This run uses the IHP SG13G2 PDK with a modified .lib file. The gates' delay, capacitance and power values were changed, so the results differ from those of the original IHP SG13G2. The other PDK files (.lef, .gds, wire RC) are unchanged.

[src/rtl/id_ex_reg.sv]
// -----------------------------------------------------------------------------
// id_ex_reg -- ID/EX pipeline latch of the 5-stage MIPS core.
//
// Captures the decoded operands, register addresses, immediate and control
// word produced in ID and presents them to EX. EX forwarding muxes choose
// between o_rs_data/o_rt_data and the EX/MEM and MEM/WB results.
//
// Per rising edge, in priority order:
//   i_enable = 0  -> hold everything (debug freeze)
//   i_flush  = 1  -> load a bubble (all fields zero, o_valid = 0)
//   i_stall  = 1  -> hold everything
//   otherwise     -> load the ID fields, o_valid = 1
//
// While loading, a WB-stage write that targets rs or rt (and is not r0) is
// bypassed into the captured operand, because the register file read in ID
// happens in the same cycle as that write and would return the stale value.
//
// Ports
//   i_clock, i_reset_n        clock, asynchronous active-low reset
//   i_enable, i_stall, i_flush pipeline control (see priority above)
//   i_pc_plus4 .. i_mem_write  ID-stage fields, registered to o_* copies
//   i_wb_reg_write/addr/data   WB-stage write port, used for the bypass
//   o_* (same widths)          registered copies of the ID-stage fields
//   o_valid                    1 = real instruction, 0 = bubble
//
// Every output is driven straight from a flop; there is no combinational
// path from any input to any output.
// -----------------------------------------------------------------------------
module id_ex_reg #(
  parameter int unsigned NB       = 32,
  parameter int unsigned NB_ADDR  = 5,
  parameter int unsigned NB_ALUOP = 6,
  parameter int unsigned NB_SEL   = 2
) (
  input  logic                i_clock,
  input  logic                i_reset_n,
  input  logic                i_enable,
  input  logic                i_stall,
  input  logic                i_flush,
  input  logic [NB-1:0]       i_pc_plus4,
  input  logic [NB-1:0]       i_rs_data,
  input  logic [NB-1:0]       i_rt_data,
  input  logic [NB-1:0]       i_imm,
  input  logic [NB_ADDR-1:0]  i_rs_addr,
  input  logic [NB_ADDR-1:0]  i_rt_addr,
  input  logic [NB_ADDR-1:0]  i_rd_addr,
  input  logic [NB_ALUOP-1:0] i_alu_op,
  input  logic                i_alu_src,
  input  logic [NB_SEL-1:0]   i_reg_dst,
  input  logic [NB_SEL-1:0]   i_mem_to_reg,
  input  logic                i_reg_write,
  input  logic                i_mem_read,
  input  logic                i_mem_write,
  input  logic                i_wb_reg_write,
  input  logic [NB_ADDR-1:0]  i_wb_addr,
  input  logic [NB-1:0]       i_wb_data,
  output logic [NB-1:0]       o_pc_plus4,
  output logic [NB-1:0]       o_rs_data,
  output logic [NB-1:0]       o_rt_data,
  output logic [NB-1:0]       o_imm,
  output logic [NB_ADDR-1:0]  o_rs_addr,
  output logic [NB_ADDR-1:0]  o_rt_addr,
  output logic [NB_ADDR-1:0]  o_rd_addr,
  output logic [NB_ALUOP-1:0] o_alu_op,
  output logic                o_alu_src,
  output logic [NB_SEL-1:0]   o_reg_dst,
  output logic [NB_SEL-1:0]   o_mem_to_reg,
  output logic                o_reg_write,
  output logic                o_mem_read,
  output logic                o_mem_write,
  output logic                o_valid
);

  // One pipeline slot. An all-zero slot is by construction a bubble: no
  // register write, no memory access, o_valid = 0.
  typedef struct packed {
    logic [NB-1:0]       pc_plus4;
    logic [NB-1:0]       rs_data;
    logic [NB-1:0]       rt_data;
    logic [NB-1:0]       imm;
    logic [NB_ADDR-1:0]  rs_addr;
    logic [NB_ADDR-1:0]  rt_addr;
    logic [NB_ADDR-1:0]  rd_addr;
    logic [NB_ALUOP-1:0] alu_op;
    logic                alu_src;
    logic [NB_SEL-1:0]   reg_dst;
    logic [NB_SEL-1:0]   mem_to_reg;
    logic                reg_write;
    logic                mem_read;
    logic                mem_write;
    logic                valid;
  } slot_t;

  typedef enum logic [1:0] {
    ACT_HOLD   = 2'd0,
    ACT_BUBBLE = 2'd1,
    ACT_LOAD   = 2'd2
  } action_t;

  slot_t   slot_q;
  slot_t   slot_d;
  slot_t   load_slot;
  action_t action;
  logic    rs_hit;
  logic    rt_hit;

  // WB bypass hit detection. r0 is hard-wired to zero in the register file,
  // so a WB "write" to r0 must never leak into an operand.
  assign rs_hit = i_wb_reg_write && (i_wb_addr != '0) && (i_wb_addr == i_rs_addr);
  assign rt_hit = i_wb_reg_write && (i_wb_addr != '0) && (i_wb_addr == i_rt_addr);

  // Slot contents used when the latch loads a new instruction.
  always_comb begin
    // NOTE: every variable written in an always_comb gets a value on entry;
    // a path that leaves one unassigned would infer a latch.
    load_slot            = '0;
    load_slot.pc_plus4   = i_pc_plus4;
    load_slot.rs_data    = rs_hit ? i_wb_data : i_rs_data;
    load_slot.rt_data    = rt_hit ? i_wb_data : i_rt_data;
    load_slot.imm        = i_imm;
    load_slot.rs_addr    = i_rs_addr;
    load_slot.rt_addr    = i_rt_addr;
    load_slot.rd_addr    = i_rd_addr;
    load_slot.alu_op     = i_alu_op;
    load_slot.alu_src    = i_alu_src;
    load_slot.reg_dst    = i_reg_dst;
    load_slot.mem_to_reg = i_mem_to_reg;
    load_slot.reg_write  = i_reg_write;
    load_slot.mem_read   = i_mem_read;
    load_slot.mem_write  = i_mem_write;
    load_slot.valid      = 1'b1;
  end

  // Action decode. The debug freeze outranks everything so that the debug
  // unit can single-step without a pending flush being consumed early; flush
  // outranks stall so a squashed instruction cannot linger in the slot.
  always_comb begin
    action = ACT_LOAD;
    if (!i_enable) begin
      action = ACT_HOLD;
    end else if (i_flush) begin
      action = ACT_BUBBLE;
    end else if (i_stall) begin
      action = ACT_HOLD;
    end
  end

  always_comb begin
    slot_d = slot_q;
    unique case (action)
      ACT_HOLD:   slot_d = slot_q;
      ACT_BUBBLE: slot_d = '0;
      ACT_LOAD:   slot_d = load_slot;
      default:    slot_d = slot_q;
    endcase
  end

  always_ff @(posedge i_clock or negedge i_reset_n) begin
    // NOTE: sequential state uses non-blocking assignments so every flop
    // samples the pre-edge values regardless of statement order.
    if (!i_reset_n) begin
      slot_q <= '0;
    end else begin
      slot_q <= slot_d;
    end
  end

  assign o_pc_plus4   = slot_q.pc_plus4;
  assign o_rs_data    = slot_q.rs_data;
  assign o_rt_data    = slot_q.rt_data;
  assign o_imm        = slot_q.imm;
  assign o_rs_addr    = slot_q.rs_addr;
  assign o_rt_addr    = slot_q.rt_addr;
  assign o_rd_addr    = slot_q.rd_addr;
  assign o_alu_op     = slot_q.alu_op;
  assign o_alu_src    = slot_q.alu_src;
  assign o_reg_dst    = slot_q.reg_dst;
  assign o_mem_to_reg = slot_q.mem_to_reg;
  assign o_reg_write  = slot_q.reg_write;
  assign o_mem_read   = slot_q.mem_read;
  assign o_mem_write  = slot_q.mem_write;
  assign o_valid      = slot_q.valid;

endmodule

[config.mk]
export PLATFORM = ihp-sg13g2
export DESIGN_NAME = id_ex_reg
export DESIGN_NICKNAME = d
export VERILOG_FILES = /design/src/rtl/id_ex_reg.sv
export SDC_FILE = /design/constraint.sdc
export NUM_CORES = 1
export LEC_CHECK = 0
export BUFFER_PORTS_ARGS = -buffer_cell sg13g2_buf_2
export CAP_MARGIN = 20
export CORE_MARGIN = 22
export CORE_UTILIZATION = 45
export CTS_CLUSTER_DIAMETER = 40
export CTS_CLUSTER_SIZE = 7
export DETAILED_ROUTE_END_ITERATION = 8
export HOLD_SLACK_MARGIN = 0.08
export LIB_FILES = /design/modified/sg13g2_stdcell_typ_1p20V_25C.lib
export PLACE_DENSITY = 0.83
export SYNTH_ARGS = -nofsm -noshare
export SYNTH_HDL_FRONTEND = slang
export SYNTH_SLANG_ARGS = --single-unit
[constraint.sdc]
create_clock -name i_clock -period 0.99 [get_ports i_clock]
set_clock_uncertainty 0.2 [all_clocks]
set_input_delay 0.0495 -clock i_clock [delete_from_list [all_inputs] [get_ports i_clock]]
set_output_delay 0.0495 -clock i_clock [all_outputs]
set_load 0.005 [all_outputs]
[ihp-sg13g2_excerpts/config.mk]
# Excerpt of ihp-sg13g2/config.mk
# A value set with ?= is a default, which the design's own settings replace.
export DONT_USE_CELLS += \
sg13g2_lgcp_1 \
sg13g2_sighold \
sg13g2_slgcp_1 \
sg13g2_dfrbp_2
export IO_PLACER_V ?= Metal2
export IO_PLACER_H ?= Metal3
export MIN_ROUTING_LAYER    ?= Metal2
export MAX_ROUTING_LAYER    ?= Metal5
[ihp-sg13g2_excerpts/tech.lef]
# Excerpt of ihp-sg13g2/lef/sg13g2_tech.lef
LAYER Metal1
  TYPE ROUTING ;
  DIRECTION HORIZONTAL ;
  PITCH 0.42 ;
  WIDTH 0.16 ;
END Metal1
LAYER Metal2
  TYPE ROUTING ;
  DIRECTION VERTICAL ;
  PITCH 0.48 ;
  WIDTH 0.20 ;
END Metal2
LAYER Metal3
  TYPE ROUTING ;
  DIRECTION HORIZONTAL ;
  PITCH 0.42 ;
  WIDTH 0.20 ;
END Metal3
LAYER Metal4
  TYPE ROUTING ;
  DIRECTION VERTICAL ;
  PITCH 0.48 ;
  WIDTH 0.20 ;
END Metal4
LAYER Metal5
  TYPE ROUTING ;
  DIRECTION HORIZONTAL ;
  PITCH 0.42 ;
  WIDTH 0.20 ;
END Metal5
# Excerpt of ihp-sg13g2/lef/sg13g2_stdcell.lef
SITE CoreSite
  CLASS CORE ;
  SIZE 0.48 BY 3.78 ;
END CoreSite
[ihp-sg13g2_excerpts/setRC.tcl]
# Excerpt of ihp-sg13g2/setRC.tcl
# Resistance in kohm and capacitance in pF, per um of wire. Final timing uses extracted values instead.
set_layer_rc -layer Metal2 -resistance 2.53519E-03 -capacitance 1.69121E-04
set_layer_rc -layer Metal3 -resistance 1.54329E-03 -capacitance 1.82832E-04
set_layer_rc -layer Metal4 -resistance 6.31424E-04 -capacitance 1.66454E-04
set_layer_rc -layer Metal5 -resistance 6.84051E-04 -capacitance 8.57431E-05
set_wire_rc -signal -resistance 2.07259E-03 -capacitance 1.73072E-04
set_wire_rc -clock -resistance 2.48603E-03 -capacitance 1.44812E-04
[ihp-sg13g2_excerpts/modified/cells.lib]
/* modified .lib (not the original values) */
/* An excerpt, not the whole library; the values are the modified ones that the flow read. It holds,
   for a selection of cell families, the type with the most total area after synthesis (run 1). Some
   cells of the worst setup path after layout (run 1) are included. Some of that path's arcs have
   their delay table, with only the index points near the path's slews and loads. Where several
   tables fit an arc's edges, the slowest sets its delay; tables that set no delay on this path are
   left out. The other tables are samples, cut to their first index points. Everything else is left
   out. */
/* /design/modified/sg13g2_stdcell_typ_1p20V_25C.lib (modified) */
library (sg13g2_stdcell_typ_1p20V_25C) {
  delay_model : table_lookup;
  capacitive_load_unit (1,pf);
  leakage_power_unit : "1pW";
  time_unit : "1ns";
  voltage_unit : "1V";
  nom_voltage : 1.2;
  power_lut_template (POWER_7x7ds1) {
    variable_1 : input_transition_time;
    variable_2 : total_output_net_capacitance;
  }
  lu_table_template (TIMING_DELAY_7x7ds1) {
    variable_1 : input_net_transition;
    variable_2 : total_output_net_capacitance;
  }
  power_lut_template (passive_POWER_7x1ds1) {
    variable_1 : input_transition_time;
  }
  cell (sg13g2_a21o_1) {
    area : 12.7008;
    pin (X) {
      direction : "output";
      function : "((A1*A2)+B1)";
      timing () {
        related_pin : "A2";
        timing_sense : positive_unate;
        timing_type : combinational;
        when : "!B1";
        cell_rise (TIMING_DELAY_7x7ds1) {
          index_1 ("0.0186, 0.0966, 0.174");
          index_2 ("0.001, 0.0234");
          values ( \
            "0.0787625, 0.144409", \
            "0.109657, 0.175697", \
            "0.132219, 0.199278" \
          );
        }
      }
    }
    pin (A1) {
      direction : "input";
      capacitance : 0.00279911;
    }
    pin (A2) {
      direction : "input";
      capacitance : 0.00289156;
    }
    pin (B1) {
      direction : "input";
      capacitance : 0.00271058;
    }
  }
  cell (sg13g2_a22oi_1) {
    area : 10.8486;
    cell_leakage_power : 63.8779;
    pin (Y) {
      direction : "output";
      function : "!((A1*A2)+(B1*B2))";
      internal_power () {
        related_pin : "B2";
        rise_power (POWER_7x7ds1) {
          index_1 ("0.0186, 0.0966");
          index_2 ("0.001, 0.0234, 0.039");
          values ( \
            "0.00498604, 0.00545686, 0.00543413", \
            "0.0044758, 0.00502117, 0.00513758" \
          );
        }
      }
    }
    pin (A1) {
      direction : "input";
      capacitance : 0.00319672;
    }
    pin (A2) {
      direction : "input";
      capacitance : 0.00318856;
    }
    pin (B1) {
      direction : "input";
      capacitance : 0.00312901;
    }
    pin (B2) {
      direction : "input";
      capacitance : 0.00310585;
    }
  }
  cell (sg13g2_and3_1) {
    area : 12.7008;
    cell_leakage_power : 70.3978;
    pin (X) {
      direction : "output";
      function : "(A*B*C)";
    }
    pin (A) {
      direction : "input";
      capacitance : 0.00276393;
    }
    pin (B) {
      direction : "input";
      capacitance : 0.00274071;
    }
    pin (C) {
      direction : "input";
      capacitance : 0.0027495;
    }
  }
  cell (sg13g2_and4_1) {
    area : 14.5152;
    pin (X) {
      direction : "output";
      function : "(A*B*C*D)";
      timing () {
        related_pin : "A";
        timing_sense : positive_unate;
        timing_type : combinational;
        cell_rise (TIMING_DELAY_7x7ds1) {
          index_1 ("0.0186, 0.0966, 0.174");
          index_2 ("0.001, 0.0234, 0.039");
          values ( \
            "0.0762346, 0.131755, 0.162286", \
            "0.0963862, 0.152367, 0.182843", \
            "0.112845, 0.16944, 0.200119" \
          );
        }
      }
    }
    pin (A) {
      direction : "input";
      capacitance : 0.00258305;
    }
    pin (B) {
      direction : "input";
      capacitance : 0.00272041;
    }
    pin (C) {
      direction : "input";
      capacitance : 0.0027154;
    }
    pin (D) {
      direction : "input";
      capacitance : 0.00272407;
    }
  }
  cell (sg13g2_buf_1) {
    area : 7.2576;
    cell_leakage_power : 76.1187;
    pin (X) {
      direction : "output";
      function : "A";
    }
    pin (A) {
      direction : "input";
      capacitance : 0.00291977;
    }
  }
  cell (sg13g2_buf_8) {
    area : 23.5872;
    pin (X) {
      direction : "output";
      function : "A";
      timing () {
        related_pin : "A";
        timing_sense : positive_unate;
        timing_type : combinational;
        cell_rise (TIMING_DELAY_7x7ds1) {
          index_1 ("0.0186, 0.0966, 0.174");
          index_2 ("0.001, 0.1872, 0.312");
          values ( \
            "0.0318461, 0.0733653, 0.0983695", \
            "0.0533967, 0.0955861, 0.120505", \
            "0.0674173, 0.110726, 0.135592" \
          );
        }
      }
    }
    pin (A) {
      direction : "input";
      capacitance : 0.0110499;
    }
  }
  cell (sg13g2_dfrbpq_1) {
    area : 48.9888;
    cell_leakage_power : 464.57;
    pin (Q) {
      direction : "output";
      function : "IQ";
      timing () {
        related_pin : "CLK";
        timing_sense : non_unate;
        timing_type : rising_edge;
        cell_rise (TIMING_DELAY_7x7ds1) {
          index_1 ("0.0186, 0.0966, 0.174");
          index_2 ("0.001, 0.0234");
          values ( \
            "0.112545, 0.15952", \
            "0.139596, 0.186985", \
            "0.158077, 0.20538" \
          );
        }
      }
    }
    pin (CLK) {
      direction : "input";
      capacitance : 0.00307434;
      internal_power () {
        rise_power (passive_POWER_7x1ds1) {
          index_1 ("0.0186, 0.0966");
          values ( \
            "0.0125934, 0.012153" \
          );
        }
      }
    }
    pin (D) {
      direction : "input";
      capacitance : 0.00157578;
    }
    pin (RESET_B) {
      direction : "input";
      capacitance : 0.00564619;
    }
    ff (IQ,IQN) {
      clear : "RESET_B'";
      clocked_on : "CLK";
      next_state : "D";
    }
  }
  cell (sg13g2_inv_1) {
    area : 5.4432;
    cell_leakage_power : 42.2121;
    pin (Y) {
      direction : "output";
      function : "!(A)";
      timing () {
        related_pin : "A";
        timing_sense : negative_unate;
        timing_type : combinational;
        cell_rise (TIMING_DELAY_7x7ds1) {
          index_1 ("0.0186, 0.0966");
          index_2 ("0.001, 0.0234");
          values ( \
            "0.0185082, 0.0764072", \
            "0.0358501, 0.114641" \
          );
        }
      }
    }
    pin (A) {
      direction : "input";
      capacitance : 0.00283878;
    }
  }
  cell (sg13g2_nand3_1) {
    area : 9.072;
    cell_leakage_power : 52.3109;
    pin (Y) {
      direction : "output";
      function : "!(A*B*C)";
      timing () {
        related_pin : "A";
        timing_sense : negative_unate;
        timing_type : combinational;
        cell_fall (TIMING_DELAY_7x7ds1) {
          index_1 ("0.0186, 0.0966");
          index_2 ("0.001, 0.0234");
          values ( \
            "0.0250399, 0.102739", \
            "0.0395697, 0.123736" \
          );
        }
      }
      internal_power () {
        related_pin : "C";
        rise_power (POWER_7x7ds1) {
          index_1 ("0.0186, 0.0966");
          index_2 ("0.001, 0.0234, 0.039");
          values ( \
            "0.00256121, 0.00257419, 0.00253104", \
            "0.00233, 0.00245799, 0.00245168" \
          );
        }
      }
    }
    pin (A) {
      direction : "input";
      capacitance : 0.00345572;
    }
    pin (B) {
      direction : "input";
      capacitance : 0.00361139;
    }
    pin (C) {
      direction : "input";
      capacitance : 0.003575;
    }
  }
  cell (sg13g2_nor4_2) {
    area : 21.7728;
    cell_leakage_power : 131.693;
    pin (Y) {
      direction : "output";
      function : "!(A+B+C+D)";
      timing () {
        related_pin : "A";
        timing_sense : negative_unate;
        timing_type : combinational;
        cell_rise (TIMING_DELAY_7x7ds1) {
          index_1 ("0.0186, 0.0966, 0.174");
          index_2 ("0.001, 0.0468");
          values ( \
            "0.0800669, 0.278002", \
            "0.0983952, 0.296726", \
            "0.110386, 0.310791" \
          );
        }
      }
    }
    pin (A) {
      direction : "input";
      capacitance : 0.00702583;
    }
    pin (B) {
      direction : "input";
      capacitance : 0.00697494;
    }
    pin (C) {
      direction : "input";
      capacitance : 0.00691991;
    }
    pin (D) {
      direction : "input";
      capacitance : 0.00675144;
    }
  }
  cell (sg13g2_o21ai_1) {
    area : 9.072;
    cell_leakage_power : 72.1848;
    pin (Y) {
      direction : "output";
      function : "!((A1+A2)*B1)";
      timing () {
        related_pin : "A1";
        timing_sense : negative_unate;
        timing_type : combinational;
        cell_rise (TIMING_DELAY_7x7ds1) {
          index_1 ("0.0186, 0.0966, 0.174");
          index_2 ("0.001, 0.0234");
          values ( \
            "0.062831, 0.210209", \
            "0.0896274, 0.24067", \
            "0.107051, 0.266739" \
          );
        }
      }
    }
    pin (A1) {
      direction : "input";
      capacitance : 0.00482132;
    }
    pin (A2) {
      direction : "input";
      capacitance : 0.00477706;
    }
    pin (B1) {
      direction : "input";
      capacitance : 0.00458977;
    }
  }
  cell (sg13g2_or2_1) {
    area : 9.072;
    cell_leakage_power : 50.5538;
    pin (X) {
      direction : "output";
      function : "(A+B)";
      timing () {
        related_pin : "A";
        timing_sense : positive_unate;
        timing_type : combinational;
        cell_rise (TIMING_DELAY_7x7ds1) {
          index_1 ("0.0186, 0.0966, 0.174");
          index_2 ("0.001, 0.0234, 0.039");
          values ( \
            "0.0450934, 0.0978728, 0.132619", \
            "0.0748243, 0.128022, 0.162811", \
            "0.0939976, 0.147891, 0.182647" \
          );
        }
      }
    }
    pin (A) {
      direction : "input";
      capacitance : 0.00271563;
    }
    pin (B) {
      direction : "input";
      capacitance : 0.00252683;
    }
  }
  cell (sg13g2_xnor2_1) {
    area : 14.5152;
    cell_leakage_power : 83.7498;
    pin (Y) {
      direction : "output";
      function : "!(A^B)";
      timing () {
        related_pin : "A";
        timing_sense : non_unate;
        timing_type : combinational;
        cell_rise (TIMING_DELAY_7x7ds1) {
          index_1 ("0.0186, 0.0966, 0.174");
          index_2 ("0.001, 0.0234");
          values ( \
            "0.0462367, 0.158453", \
            "0.0696471, 0.185796", \
            "0.0841901, 0.209412" \
          );
        }
      }
    }
    pin (A) {
      direction : "input";
      capacitance : 0.00584666;
    }
    pin (B) {
      direction : "input";
      capacitance : 0.00529184;
    }
  }
}
(results with the modified .lib)
; ---- Word-level counts from Yosys, hierarchy flattened
; Index checks and enable logic that the tools add are counted.
[totals]
register_bits = 158
out_inout_bits = 158
elab_cells = 30
[classes]
n_eq_ne = 4
muxes = 6
n_reduce_logical = 5
[ops]
columns = cell, n
row1 = 158-bit case mux with 2 select lines, 1
row2 = 32-bit 2-to-1 mux, 2
row3 = 5-bit == test, 2
row4 = 2-bit 2-to-1 mux, 3
row5 = 5-bit nonzero test, 1
row6 = 1-bit logical AND, 3
row7 = "2-bit by 1-bit == test with 1-bit output, second input constant", 1
row8 = "2-bit == test, second input constant", 1
row9 = 2-bit nonzero test, 1

; ---- Longest topological paths before layout
; Gate-level depths: netlist (run 1).
[depth]
ltp_word = 5
depth_mapped = 7
depth_no_buf = 4

; ---- Least setup slack after synthesis (run 1)
; Ideal clock, no wire load.
[synth_path]
kind = input -> register
startpoint = input i_wb_addr[2]
endpoint = register slot_q, in the netlist o_rs_data[23]
t_arrival_ps = 510
cell_stages = 6
setup_ps = 86
path_slack_ps = 195
path_cell_list = or2_1 -> a221oi_1 -> buf_4 -> buf_8 -> a21o_1 -> nand3_1
[synth_between]
elab_chain_cells = 5
elab_cells_between_ends = 6
[synth_lines]
columns = item, line_no
row1 = start: declaration, 55  ; input logic [NB_ADDR-1:0] i_wb_addr,
row2 = 5-bit nonzero test, 109  ; assign rs_hit = i_wb_reg_write && (i_wb_addr != '0) && (i_wb_addr == i_rs_addr);
row3 = 1-bit logical AND, 109
row4 = 1-bit logical AND (*), 109
row5 = 32-bit 2-to-1 mux (*), 118  ; load_slot.rs_data = rs_hit ? i_wb_data : i_rs_data;
row6 = 158-bit case mux with 2 select lines (*), 150  ; unique case (action)
row7 = end signal: assignment, 164  ; slot_q <= slot_d;
row8 = end: declaration, 100  ; slot_t slot_q;
; Mark *: on every way between the ends. The rest lies on a longest branch, timed or not.
; A chain may end at the register's enable or synchronous reset.

; ---- Worst setup path after layout (run 1)
[layout_path]
startpoint = input i_wb_reg_write
endpoint = register slot_q, in the netlist o_rs_data[3]
[layout_between]
elab_chain_cells = 4
[layout_lines]
columns = item, line_no
row1 = start: declaration, 54  ; input logic i_wb_reg_write,
row2 = 1-bit logical AND (2 in series), 109
row3 = 32-bit 2-to-1 mux, 118
row4 = 158-bit case mux with 2 select lines, 150
; Every way passes these cells.

; ---- Use of the excerpt's cells after synthesis (run 1)
[synth_cells_by_type]
columns = cell_type, n, total_area_um2
row1 = dfrbpq_1, 158, 7740.2
row2 = nand3_1, 160, 1451.5
row3 = a22oi_1, 94, 1019.8
row4 = a21o_1, 64, 812.9
row5 = inv_1, 97, 528.0
row6 = buf_1, 45, 326.6
row7 = and3_1, 16, 203.2
row8 = buf_8, 6, 141.5
row9 = xnor2_1, 6, 87.1
row10 = and4_1, 2, 29.0
row11 = nor4_2, 1, 21.8
row12 = or2_1, 2, 18.1
row13 = o21ai_1, 1, 9.1
row14 = other types (9), 132, 1188.4
row15 = total, 784, 13577.2

; ---- Cell delays on the worst setup path of the routed design (run 1)
; Extracted parasitics: loads include the wires, and delays are computed at the effective capacitance, not at the whole load.
[layout_launch]
kind = input -> register
port_arrival_ns = 0.0495
[layout_path_arcs]
columns = cell_type, pins, edges, input_wire_delay_ns, in_slew_ns, load_cap_pF, cell_delay_ns
row1 = dlygate4sd3_1, A -> X, rise -> rise, 0.0000, 0.0000, 0.0066, 0.2022
row2 = buf_2, A -> X, rise -> rise, 0.0001, 0.0268, 0.0127, 0.0444
row3 = and4_1, A -> X, rise -> rise, 0.0002, 0.0209, 0.0133, 0.1071
row4 = buf_8, A -> X, rise -> rise, 0.0002, 0.0514, 0.0631, 0.0536
row5 = buf_4, A -> X, rise -> rise, 0.0023, 0.0256, 0.0346, 0.0580
row6 = dlygate4sd3_1, A -> X, rise -> rise, 0.0004, 0.0283, 0.0276, 0.2505
row7 = a21o_1, A2 -> X, rise -> rise, 0.0007, 0.0717, 0.0169, 0.1465
row8 = nand3_1, A -> Y, rise -> fall, 0.0004, 0.0752, 0.0142, 0.0838
[layout_capture]
t_arrival_ns = 1.0004
t_required_ns = 0.9072
path_slack_ns = -0.0931

(results with the modified .lib)
==> flow_summary_export.csv, run 1 <==
group,metric,value,unit
floorplan,num_rows,45,
floorplan,num_io_pins,358,
timing,relSlewSlack,90.26,%
layout,diodes,0,
timing,setup_ws,-0.09313,ns
power,ir_drop,18.62,mV
layout,layout-area-overhead-vs-synth,109.8,%
outcome,violations,"hold timing, fanout limit, setup timing",
setup_path,crit_fanout,6,
global_routing,overflow,0,
floorplan,tap_cells,0,
drt,vias,13400,
clock_tree,clkTransAtPathRegs,0.02,ns
setup_path,timing.rr.end,"o_rt_data[29]",
placement,dp_hpwl,33.14,mm
timing,drv_fanout,1,
floorplan,dieHeight,217.7,um
run,drv_cap,0,
global_routing,antenna_found_initial,0,
timing,holdWs,-0.2048,ns
drt,drt_iter0_markers,2114,
layout,fill_cells,308,
power,p_leak,376.2,nW
global_routing,grt_pass1_wl,84.61,mm
synth,synth_top_flop_cell,"dfrbpq_1",
power,power,0.02835,W
setup_path,required,0.91,ns
floorplan,die-area,0.04740,mm2
setup_path,cp-end-kind,"flop",
timing,worstMarginPinSlew,0.2442,ns
worst_hold_path,holdCritPathClass,"in2reg",
outcome,status,"finished with violations",
power,power.density,995.0,mW/mm2
drt,drc_errors,0,
drt,wl_per_cell,46.05,um
placement,place_area,0.01770,mm2
synth,synth_common_cells,"nand3_1, dfrbpq_1, inv_1, a22oi_1, nand2_1",
global_routing,gr-usage-all-layers,16.12,%
setup_path,crit_start,"i_wb_reg_write",
synth,ys_top_cells_by_area,"dfrbpq_1, nand3_1, a22oi_1",
placement,dp_worst_setup_slack,-0.02844,ns
global_routing,grt_max_degree,17,
setup_path,crit_arrival,1.00,ns
clock_tree,cts_tree,"done",
drt,routed_wl,85.38,mm
layout,nets,2054,
clock_tree,clock_latency,0.22,ns
synth,synth_area_per_cell,17.32,um2
layout,final_area,0.02849,mm2
setup_path,worstReg2RegStart,"o_rt_data[29]",
clock_tree,cts_num_sinks,158,
timing,fin_crit,1.083,ns
floorplan,die_x,217.7,um
synth,synthCells,784,
floorplan,start_util,46.08,%
drt,drt_pre_antenna_iters,5,
setup_path,r2r_slack,-0.05,ns
timing,fmax,923.3,MHz
clock_tree,cts_max_level,5,
clock_tree,cts.path.max_buffers,3,
placement,numPortBuffers,357,
setup_path,rr_worst_depth,4,
floorplan,fp.coreArea,0.02947,mm2
synth,post-synth-top-count-cell,"nand3_1",
setup_path,crit_type,"in2reg",
setup_path,cp-endpoint,"o_rs_data[3]",
synth,synth-seq-area-share,57.01,%
timing,final-setup-viol-count,51,
clock_tree,cts-root-buf,"buf_8",
drt,drtAntennaViolNets,0,
timing,finalCritPeriodShare,109.4,%
placement,gp_congestion,0.6461,
layout,drive_above_1_share,25.73,%
synth,synth.cell_area,0.01358,mm2
setup_path,crit_path_start_kind,"input port",
timing,finalMaxSlewViolations,0,
timing,final-hold-violation-count,6,
synth,syn_nets,984,
synth,synth_top_area_share,57.01,%
synth,ys_ff_latch,158,
drt,viasPerCell,7.225,
synth,yosysTopAreaCell,"dfrbpq_1",
synth,synth_cell_types,22,
synth,yosys_warnings,1,
clock_tree,numCtsBuffers,49,
global_routing,grt_pass1_vias,10070,
where the power goes:
part           total, W  internal, W  switching [W]
sequential       0.0109       0.0106       0.000308
clock            0.0120      0.00908        0.00295
combinational   0.00541      0.00378        0.00163
worst max-delay path: stages:
cell	delay [ns]
dlygate4sd3_1	0.20
buf_2	0.04
and4_1	0.11
buf_8	0.05
buf_4	0.06
dlygate4sd3_1	0.25
a21o_1	0.15
nand3_1	0.08
through the flow:
step	hold WS [ns]	std cells	setup TNS, ns	util, %
final	-0.2048	1854	-1.663	96.67
after detailed placement	-0.02967	1235	-0.1614	60.04
after floorplan	-0.08530	784	0	-
after global placement	-0.03356	1235	-0.09884	60.04
after CTS	-0.2457	1545	0	79.56
after global routing	-0.2163	1854	-1.957	96.67
final cells by class:
cell class	count	area, um2	share of cell area [%]
clock buffers	51	1522	5.343
inverters	97	528.0	1.853
multi-input cells	451	4570	16.04
flip-flops and latches	158	7740	27.17
repair buffers	1097	14130	49.60
worst min path at each step:
stage,startpoint,endpoint,slack [ns],cells past startpoint
floorplan,i_enable,o_valid,-0.09,1
detailed placement,i_enable,o_valid,-0.03,2
finish,i_rt_addr[2],o_rt_addr[2],-0.20,3
CTS,i_rs_addr[2],o_rs_addr[2],-0.25,3
global route,i_rt_addr[2],o_rt_addr[2],-0.22,3
global placement,i_enable,o_valid,-0.03,2
cell families (layout without fill, tap and decap cells):
| logic type | Yosys count | after routing | share of synthesized area, % |
|---|---|---|---|
| buffers and inverters | 175 | 1245 | 9.381 |
| AO/OA/AOI/OAI | 161 | 161 | 13.78 |
| AND/OR/NAND/NOR | 282 | 282 | 18.98 |
| flip-flops | 158 | 158 | 57.01 |
| XOR/XNOR | 8 | 8 | 0.8553 |
placed cells by master, fill, tap and decap left out, drive strengths merged:
master / n
dfrbpq: 158
o21ai: 1
and4: 2
a21o: 64
a22oi: 94
a221oi: 2
xor2: 2
nor4: 1
nand3: 160
nor2b: 1
buf: 581
xnor2: 6
dlygate4sd2: 1
nand2: 66
nand4: 32
and3: 16
inv: 97
nor2: 1
nand2b: 1
dlygate4sd3: 566
or2: 2
repair_timing:
item / in CTS / in global routing
endpoints found under the setup margin: 0 / 36
hold buffers: 259 / 310
gates resized for setup: 0 / 5
hold endpoints to repair: 301 / 208
setup buffers: 0 / 1
routing by layer:
layer	up-vias	GRT usage (%)	routed length, um	part of all wire [%]
Metal5	-	0.04378	717	0.84
Metal4	135	3.293	16940	20
Metal2	6419	40.39	34430	40
Metal3	1827	23.10	33280	39
Metal1	5015	-	-	-
No activity file was read; power rests on OpenSTA's default activity.
==> inputs of run 2 (changes only) <==
--- a/config.mk
+++ b/config.mk
@@ -15,6 +15,7 @@
 export HOLD_SLACK_MARGIN = 0.08
 export LIB_FILES = /design/modified/sg13g2_stdcell_typ_1p20V_25C.lib
 export PLACE_DENSITY = 0.83
+export SETUP_SLACK_MARGIN = 0.5
 export SYNTH_ARGS = -nofsm -noshare
 export SYNTH_HDL_FRONTEND = slang
 export SYNTH_SLANG_ARGS = --single-unit
(results with the modified .lib)
==> flow_summary_export.csv, run 2 (synthesized netlist as in run 1, its figures left out) <==
group,metric,value,unit
drt,routed_wl,49.66,mm
timing,drv_fanout,1,
global_routing,grt_pass1_wl,66.39,mm
floorplan,num_rows,45,
worst_hold_path,holdCritPathClass,"in2reg",
setup_path,crit_arrival,0.65,ns
setup_path,crit_path_start_kind,"input port",
clock_tree,clock_latency,0.21,ns
power,power.density,1176,mW/mm2
clock_tree,cts_num_sinks,158,
timing,finalMaxSlewViolations,0,
drt,wl_per_cell,34.44,um
setup_path,cp-end-kind,"flop",
drt,drt_iter0_markers,625,
floorplan,tap_cells,0,
power,power,0.02621,W
drt,viasPerCell,6.223,
clock_tree,cts.path.max_buffers,3,
timing,holdWs,-0.2395,ns
drt,drc_errors,0,
timing,final-setup-viol-count,0,
layout,nets,1642,
timing,worstMarginPinSlew,0.1443,ns
worst_hold_path,whs_path_depth,3,
layout,diodes,0,
clock_tree,numCtsBuffers,49,
power,p_leak,597.6,nW
floorplan,fp.coreArea,0.02947,mm2
power,ir_drop,21.52,mV
setup_path,required,0.92,ns
global_routing,antenna_found_initial,0,
timing,relSlewSlack,94.24,%
clock_tree,clkTransAtPathRegs,0.02,ns
setup_path,crit_type,"in2reg",
layout,layout-area-overhead-vs-synth,64.15,%
layout,final_cell_mix,"buf_2, buf_1, nand3_1",
placement,dp_hpwl,33.62,mm
clock_tree,cts-root-buf,"buf_8",
global_routing,overflow,0,
placement,gp_congestion,0.6632,
layout,drive_above_1_share,46.19,%
timing,setup_tns,0,ns
clock_tree,cts_max_level,5,
floorplan,dieHeight,217.7,um
timing,final-hold-violation-count,217,
floorplan,start_util,46.08,%
setup_path,rr_worst_depth,4,
layout,fill_cells,1083,
drt,drt_pre_antenna_iters,5,
outcome,violations,"hold timing, fanout limit",
floorplan,num_io_pins,358,
global_routing,grt_pass1_vias,8520,
clock_tree,cts_tree,"done",
global_routing,grt_max_degree,17,
timing,fmax,1386,MHz
outcome,status,"finished with violations",
floorplan,die-area,0.04740,mm2
placement,numPortBuffers,357,
drt,vias,8973,
timing,fin_crit,0.7213,ns
drt,drtAntennaViolNets,0,
setup_path,crit_fanout,6,
floorplan,die_x,217.7,um
timing,rsz0062_at_grt,"yes",
layout,layout.cells.most_common,"buf_2",
global_routing,gr-usage-all-layers,12.50,%
timing,finalCritPeriodShare,72.86,%
run,drv_cap,0,
[run 2: layout make-up]
| class | instances | area, um2 | area share, % |
|---|---|---|---|
| multi-input combinational | 451 | 4580 | 20.54 |
| inverter | 97 | 540.7 | 2.425 |
| clock buffer | 51 | 1522 | 6.828 |
| timing repair buffer | 685 | 7684 | 34.47 |
| sequential | 158 | 7967 | 35.74 |
[run 2: power breakdown]
part	total [W]	internal, W	switching (W)
registers	0.0109	0.0107	0.000217
logic	0.00366	0.00248	0.00118
clock network	0.0116	0.00906	0.00255
[run 2: repair_timing]
action	CTS	global route
endpoints found under the setup margin	316	332
hold endpoints to repair	316	316
setup buffers	114	44
resized for setup	225	94
pin swaps	68	38
[run 2: layer usage]
layer	GRT usage, %	up-vias	routed length [um]
Metal1	-	4191	-
Metal2	30.10	4274	23980
Metal3	20.68	494	22590
Metal4	0.2698	14	2930
Metal5	0	-	164
[run 2: per-stage QoR]
step	hold WS (ns)	setup WS, ns	cell area [um2]	utilization [%]	std cells
final	-0.2395	0.2687	22290	75.64	1442
after global routing	-0.2536	0.2579	22290	75.64	1442
after CTS	-0.2620	0.2920	21530	73.06	1398
after detailed placement	-0.02981	0.006171	17620	59.77	1233
after global placement	-0.03308	0.01853	17620	59.77	1233
after floorplan	-0.08525	0.2061	13870	-	784
[run 2: path summary, 6_finish.rpt]
path	startpoint	end	slack, ns
min in group asynchronous	i_reset_n	o_rt_data[10]	-0.14
max in group asynchronous	i_reset_n	o_imm[26]	0.51
hold / removal	i_wb_data[14]	o_rt_data[14]	-0.24
hold reg to reg	o_rt_data[14]	o_rt_data[14]	0.01
setup reg to reg	o_alu_op[3]	o_alu_op[3]	0.34
setup / recovery	i_rt_addr[0]	o_rt_data[1]	0.27
[run 2: critical path: stages]
cell and delay [ns]:
buf_16 0.03, or2_1 0.08, a221oi_1 0.14, buf_2 0.08, buf_8 0.05, buf_8 0.04, a21o_1 0.11, nand3_1 0.06
==> inputs of run 3 (changes only) <==
==> constraint.sdc (replaced) <==
create_clock -name i_clock -period 0.8 [get_ports i_clock]
set_clock_uncertainty 0.2 [all_clocks]
set_input_delay 0.04 -clock i_clock [delete_from_list [all_inputs] [get_ports i_clock]]
set_output_delay 0.04 -clock i_clock [all_outputs]
set_load 0.005 [all_outputs]
(results with the modified .lib)
==> flow_summary_export.csv, run 3 (synthesized netlist as in run 1, its figures left out) <==
group,metric,value,unit
worst_hold_path,holdCritPathClass,"in2reg",
clock_tree,cts_max_level,5,
timing,drv_fanout,1,
drt,drt_iter0_markers,855,
timing,finalCritPeriodShare,96.40,%
global_routing,grt_pass1_vias,8840,
outcome,status,"finished with violations",
clock_tree,cts-root-buf,"buf_8",
power,power.density,1392,mW/mm2
timing,final-setup-viol-count,0,
layout,final_core_utilization,81.34,%
power,clockPowerShare,43.4,%
layout,drive_above_1_share,49.33,%
setup_path,cp-end-kind,"flop",
timing,rsz0062_at_grt,"yes",
layout,multiInputGateArea,0.004576,mm2
timing,holdWs,-0.2639,ns
layout,layout-area-overhead-vs-synth,76.54,%
layout,nets,1688,
drt,top_layer,"Metal5",
power,p_leak,536.4,nW
floorplan,die-area,0.04740,mm2
global_routing,overflow,0,
setup_path,crit_family,"compound AO/OA/AOI/OAI gates",
setup_path,timing.critical_path.mode_cell,"buf_8",
layout,fill_cells,941,
timing,relSlewSlack,91.40,%
drt,wl_per_cell,37.34,um
timing,fmax,1297,MHz
setup_path,crit_path_start_kind,"input port",
global_routing,grt_max_degree,17,
clock_tree,numCtsBuffers,49,
timing,finalMaxSlewViolations,0,
drt,viasPerCell,6.372,
global_routing,grt_pass1_wl,71.63,mm
drt,wl_metal2,26.85,mm
placement,gp_congestion,0.6531,
run,drv_cap,0,
timing,fin_crit,0.7712,ns
drt,vias,9481,
layout,layout.cells.most_common,"buf_2",
setup_path,required,0.73,ns
drt,drt_pre_antenna_iters,5,
placement,place_area,0.01875,mm2
setup_path,critPathMaxStageDelay,0.20,ns
timing,setup_tns,0,ns
drt,drtAntennaViolNets,0,
floorplan,fp.coreArea,0.02947,mm2
drt,wl_metal3,24.09,mm
drt,routed_wl,55.57,mm
layout,final_cell_mix,"buf_2, buf_1, nand3_1",
placement,numPortBuffers,357,
timing,worstMarginPinSlew,0.2156,ns
clock_tree,clock_latency,0.21,ns
global_routing,antenna_found_initial,0,
drt,drc_errors,0,
clock_tree,cts_tree,"done",
layout,diodes,0,
setup_path,crit_fanout,5,
layout,register_area,0.007971,mm2
floorplan,num_io_pins,358,
power,seqPwrFrac,40.7,%
global_routing,gr-usage-all-layers,13.52,%
setup_path,crit_arrival,0.70,ns
power,power.internal,0.02819,W
floorplan,tap_cells,0,
floorplan,dieHeight,217.7,um
clock_tree,cts.path.max_buffers,3,
clock_tree,clkTransAtPathRegs,0.02,ns
floorplan,die_x,217.7,um
drt,wl_metal4,4.516,mm
power,combinationalPowerShare,16.0,%
setup_path,cpMaxStageDelayCell,"a221oi_1",
setup_path,r2r_slack,0.14,ns
layout,final_area,0.02398,mm2
floorplan,num_rows,45,
outcome,violations,"hold timing, fanout limit",
floorplan,start_util,46.08,%
power,p_switching,0.005173,W
power,swShare,15.51,%
clock_tree,cts_num_sinks,158,
setup_path,path_buf_inv,4,
timing,final-hold-violation-count,316,
placement,dp_hpwl,34.73,mm
setup_path,crit_type,"in2reg",
power,ir_drop,23.97,mV
setup_path,crit_chain,"buf_16 > or2_1 > a221oi_1 > buf_2 > buf_8 > buf_8 > a21o_1 > nand3_1",
run 3: cell count changes in the layout (fill, tap and decap cells not counted), sizes merged:
| cell | before | now |
|---|---|---|
| buf | 736 | 782 |
run 3: power groups by stage:
stage               clock (W)  sequential [W]  combinational [W]
floorplan                   0          0.0134            0.00115
global placement            0          0.0134            0.00342
detailed placement          0          0.0134            0.00350
CTS                    0.0142          0.0134            0.00453
global route           0.0148          0.0136            0.00552
finish                 0.0145          0.0136            0.00533
run 3: repair_timing:
action | 4_1_cts | 5_1_grt
endpoints found under the hold margin | 316 | 316
setup endpoints to repair | 459 | 389
pin swaps | 76 | 55
resized for setup | 194 | 135
setup buffers | 109 | 69
run 3: layout make-up:
cell class / count / area share [%]
multi-input combinational: 451 / 19.09
inverter: 97 / 2.270
sequential: 158 / 33.25
clock buffer: 51 / 6.349
timing repair buffer: 731 / 39.05
run 3: path summary, 6_finish.rpt:
kind / from / to / cells after the start
worst max-delay path: i_rs_addr[2] / o_rs_data[12] / 8
worst min-delay path: i_flush / o_valid / 2
worst max register to register: o_mem_to_reg[1] / o_mem_to_reg[1] / 4
worst min register to register: o_rt_data[4] / o_rt_data[4] / 2
max in group asynchronous: i_reset_n / o_imm[24] / 2
min in group asynchronous: i_reset_n / o_rt_data[10] / 2
run 3: layer usage:
| layer | vias up | track usage, % |
|---|---|---|
| Metal2 | 4530 | 33.52 |
| Metal5 | - | 0 |
| Metal1 | 4280 | - |
| Metal4 | 16 | 0.7070 |
| Metal3 | 655 | 21.28 |
run 3: metrics by stage:
| step | cells | setup WS [ns] | power, W |
|---|---|---|---|
| 2_1_floorplan | 784 | 0.02555 | 0.01451 |
| 3_3_place_gp | 1255 | -0.1660 | 0.01681 |
| 3_5_place_dp | 1259 | -0.2185 | 0.01690 |
| 4_1_cts | 1419 | 0.03159 | 0.03223 |
| 5_1_grt | 1488 | -0.004174 | 0.03392 |
| 6_report | 1488 | 0.02876 | 0.03337 |
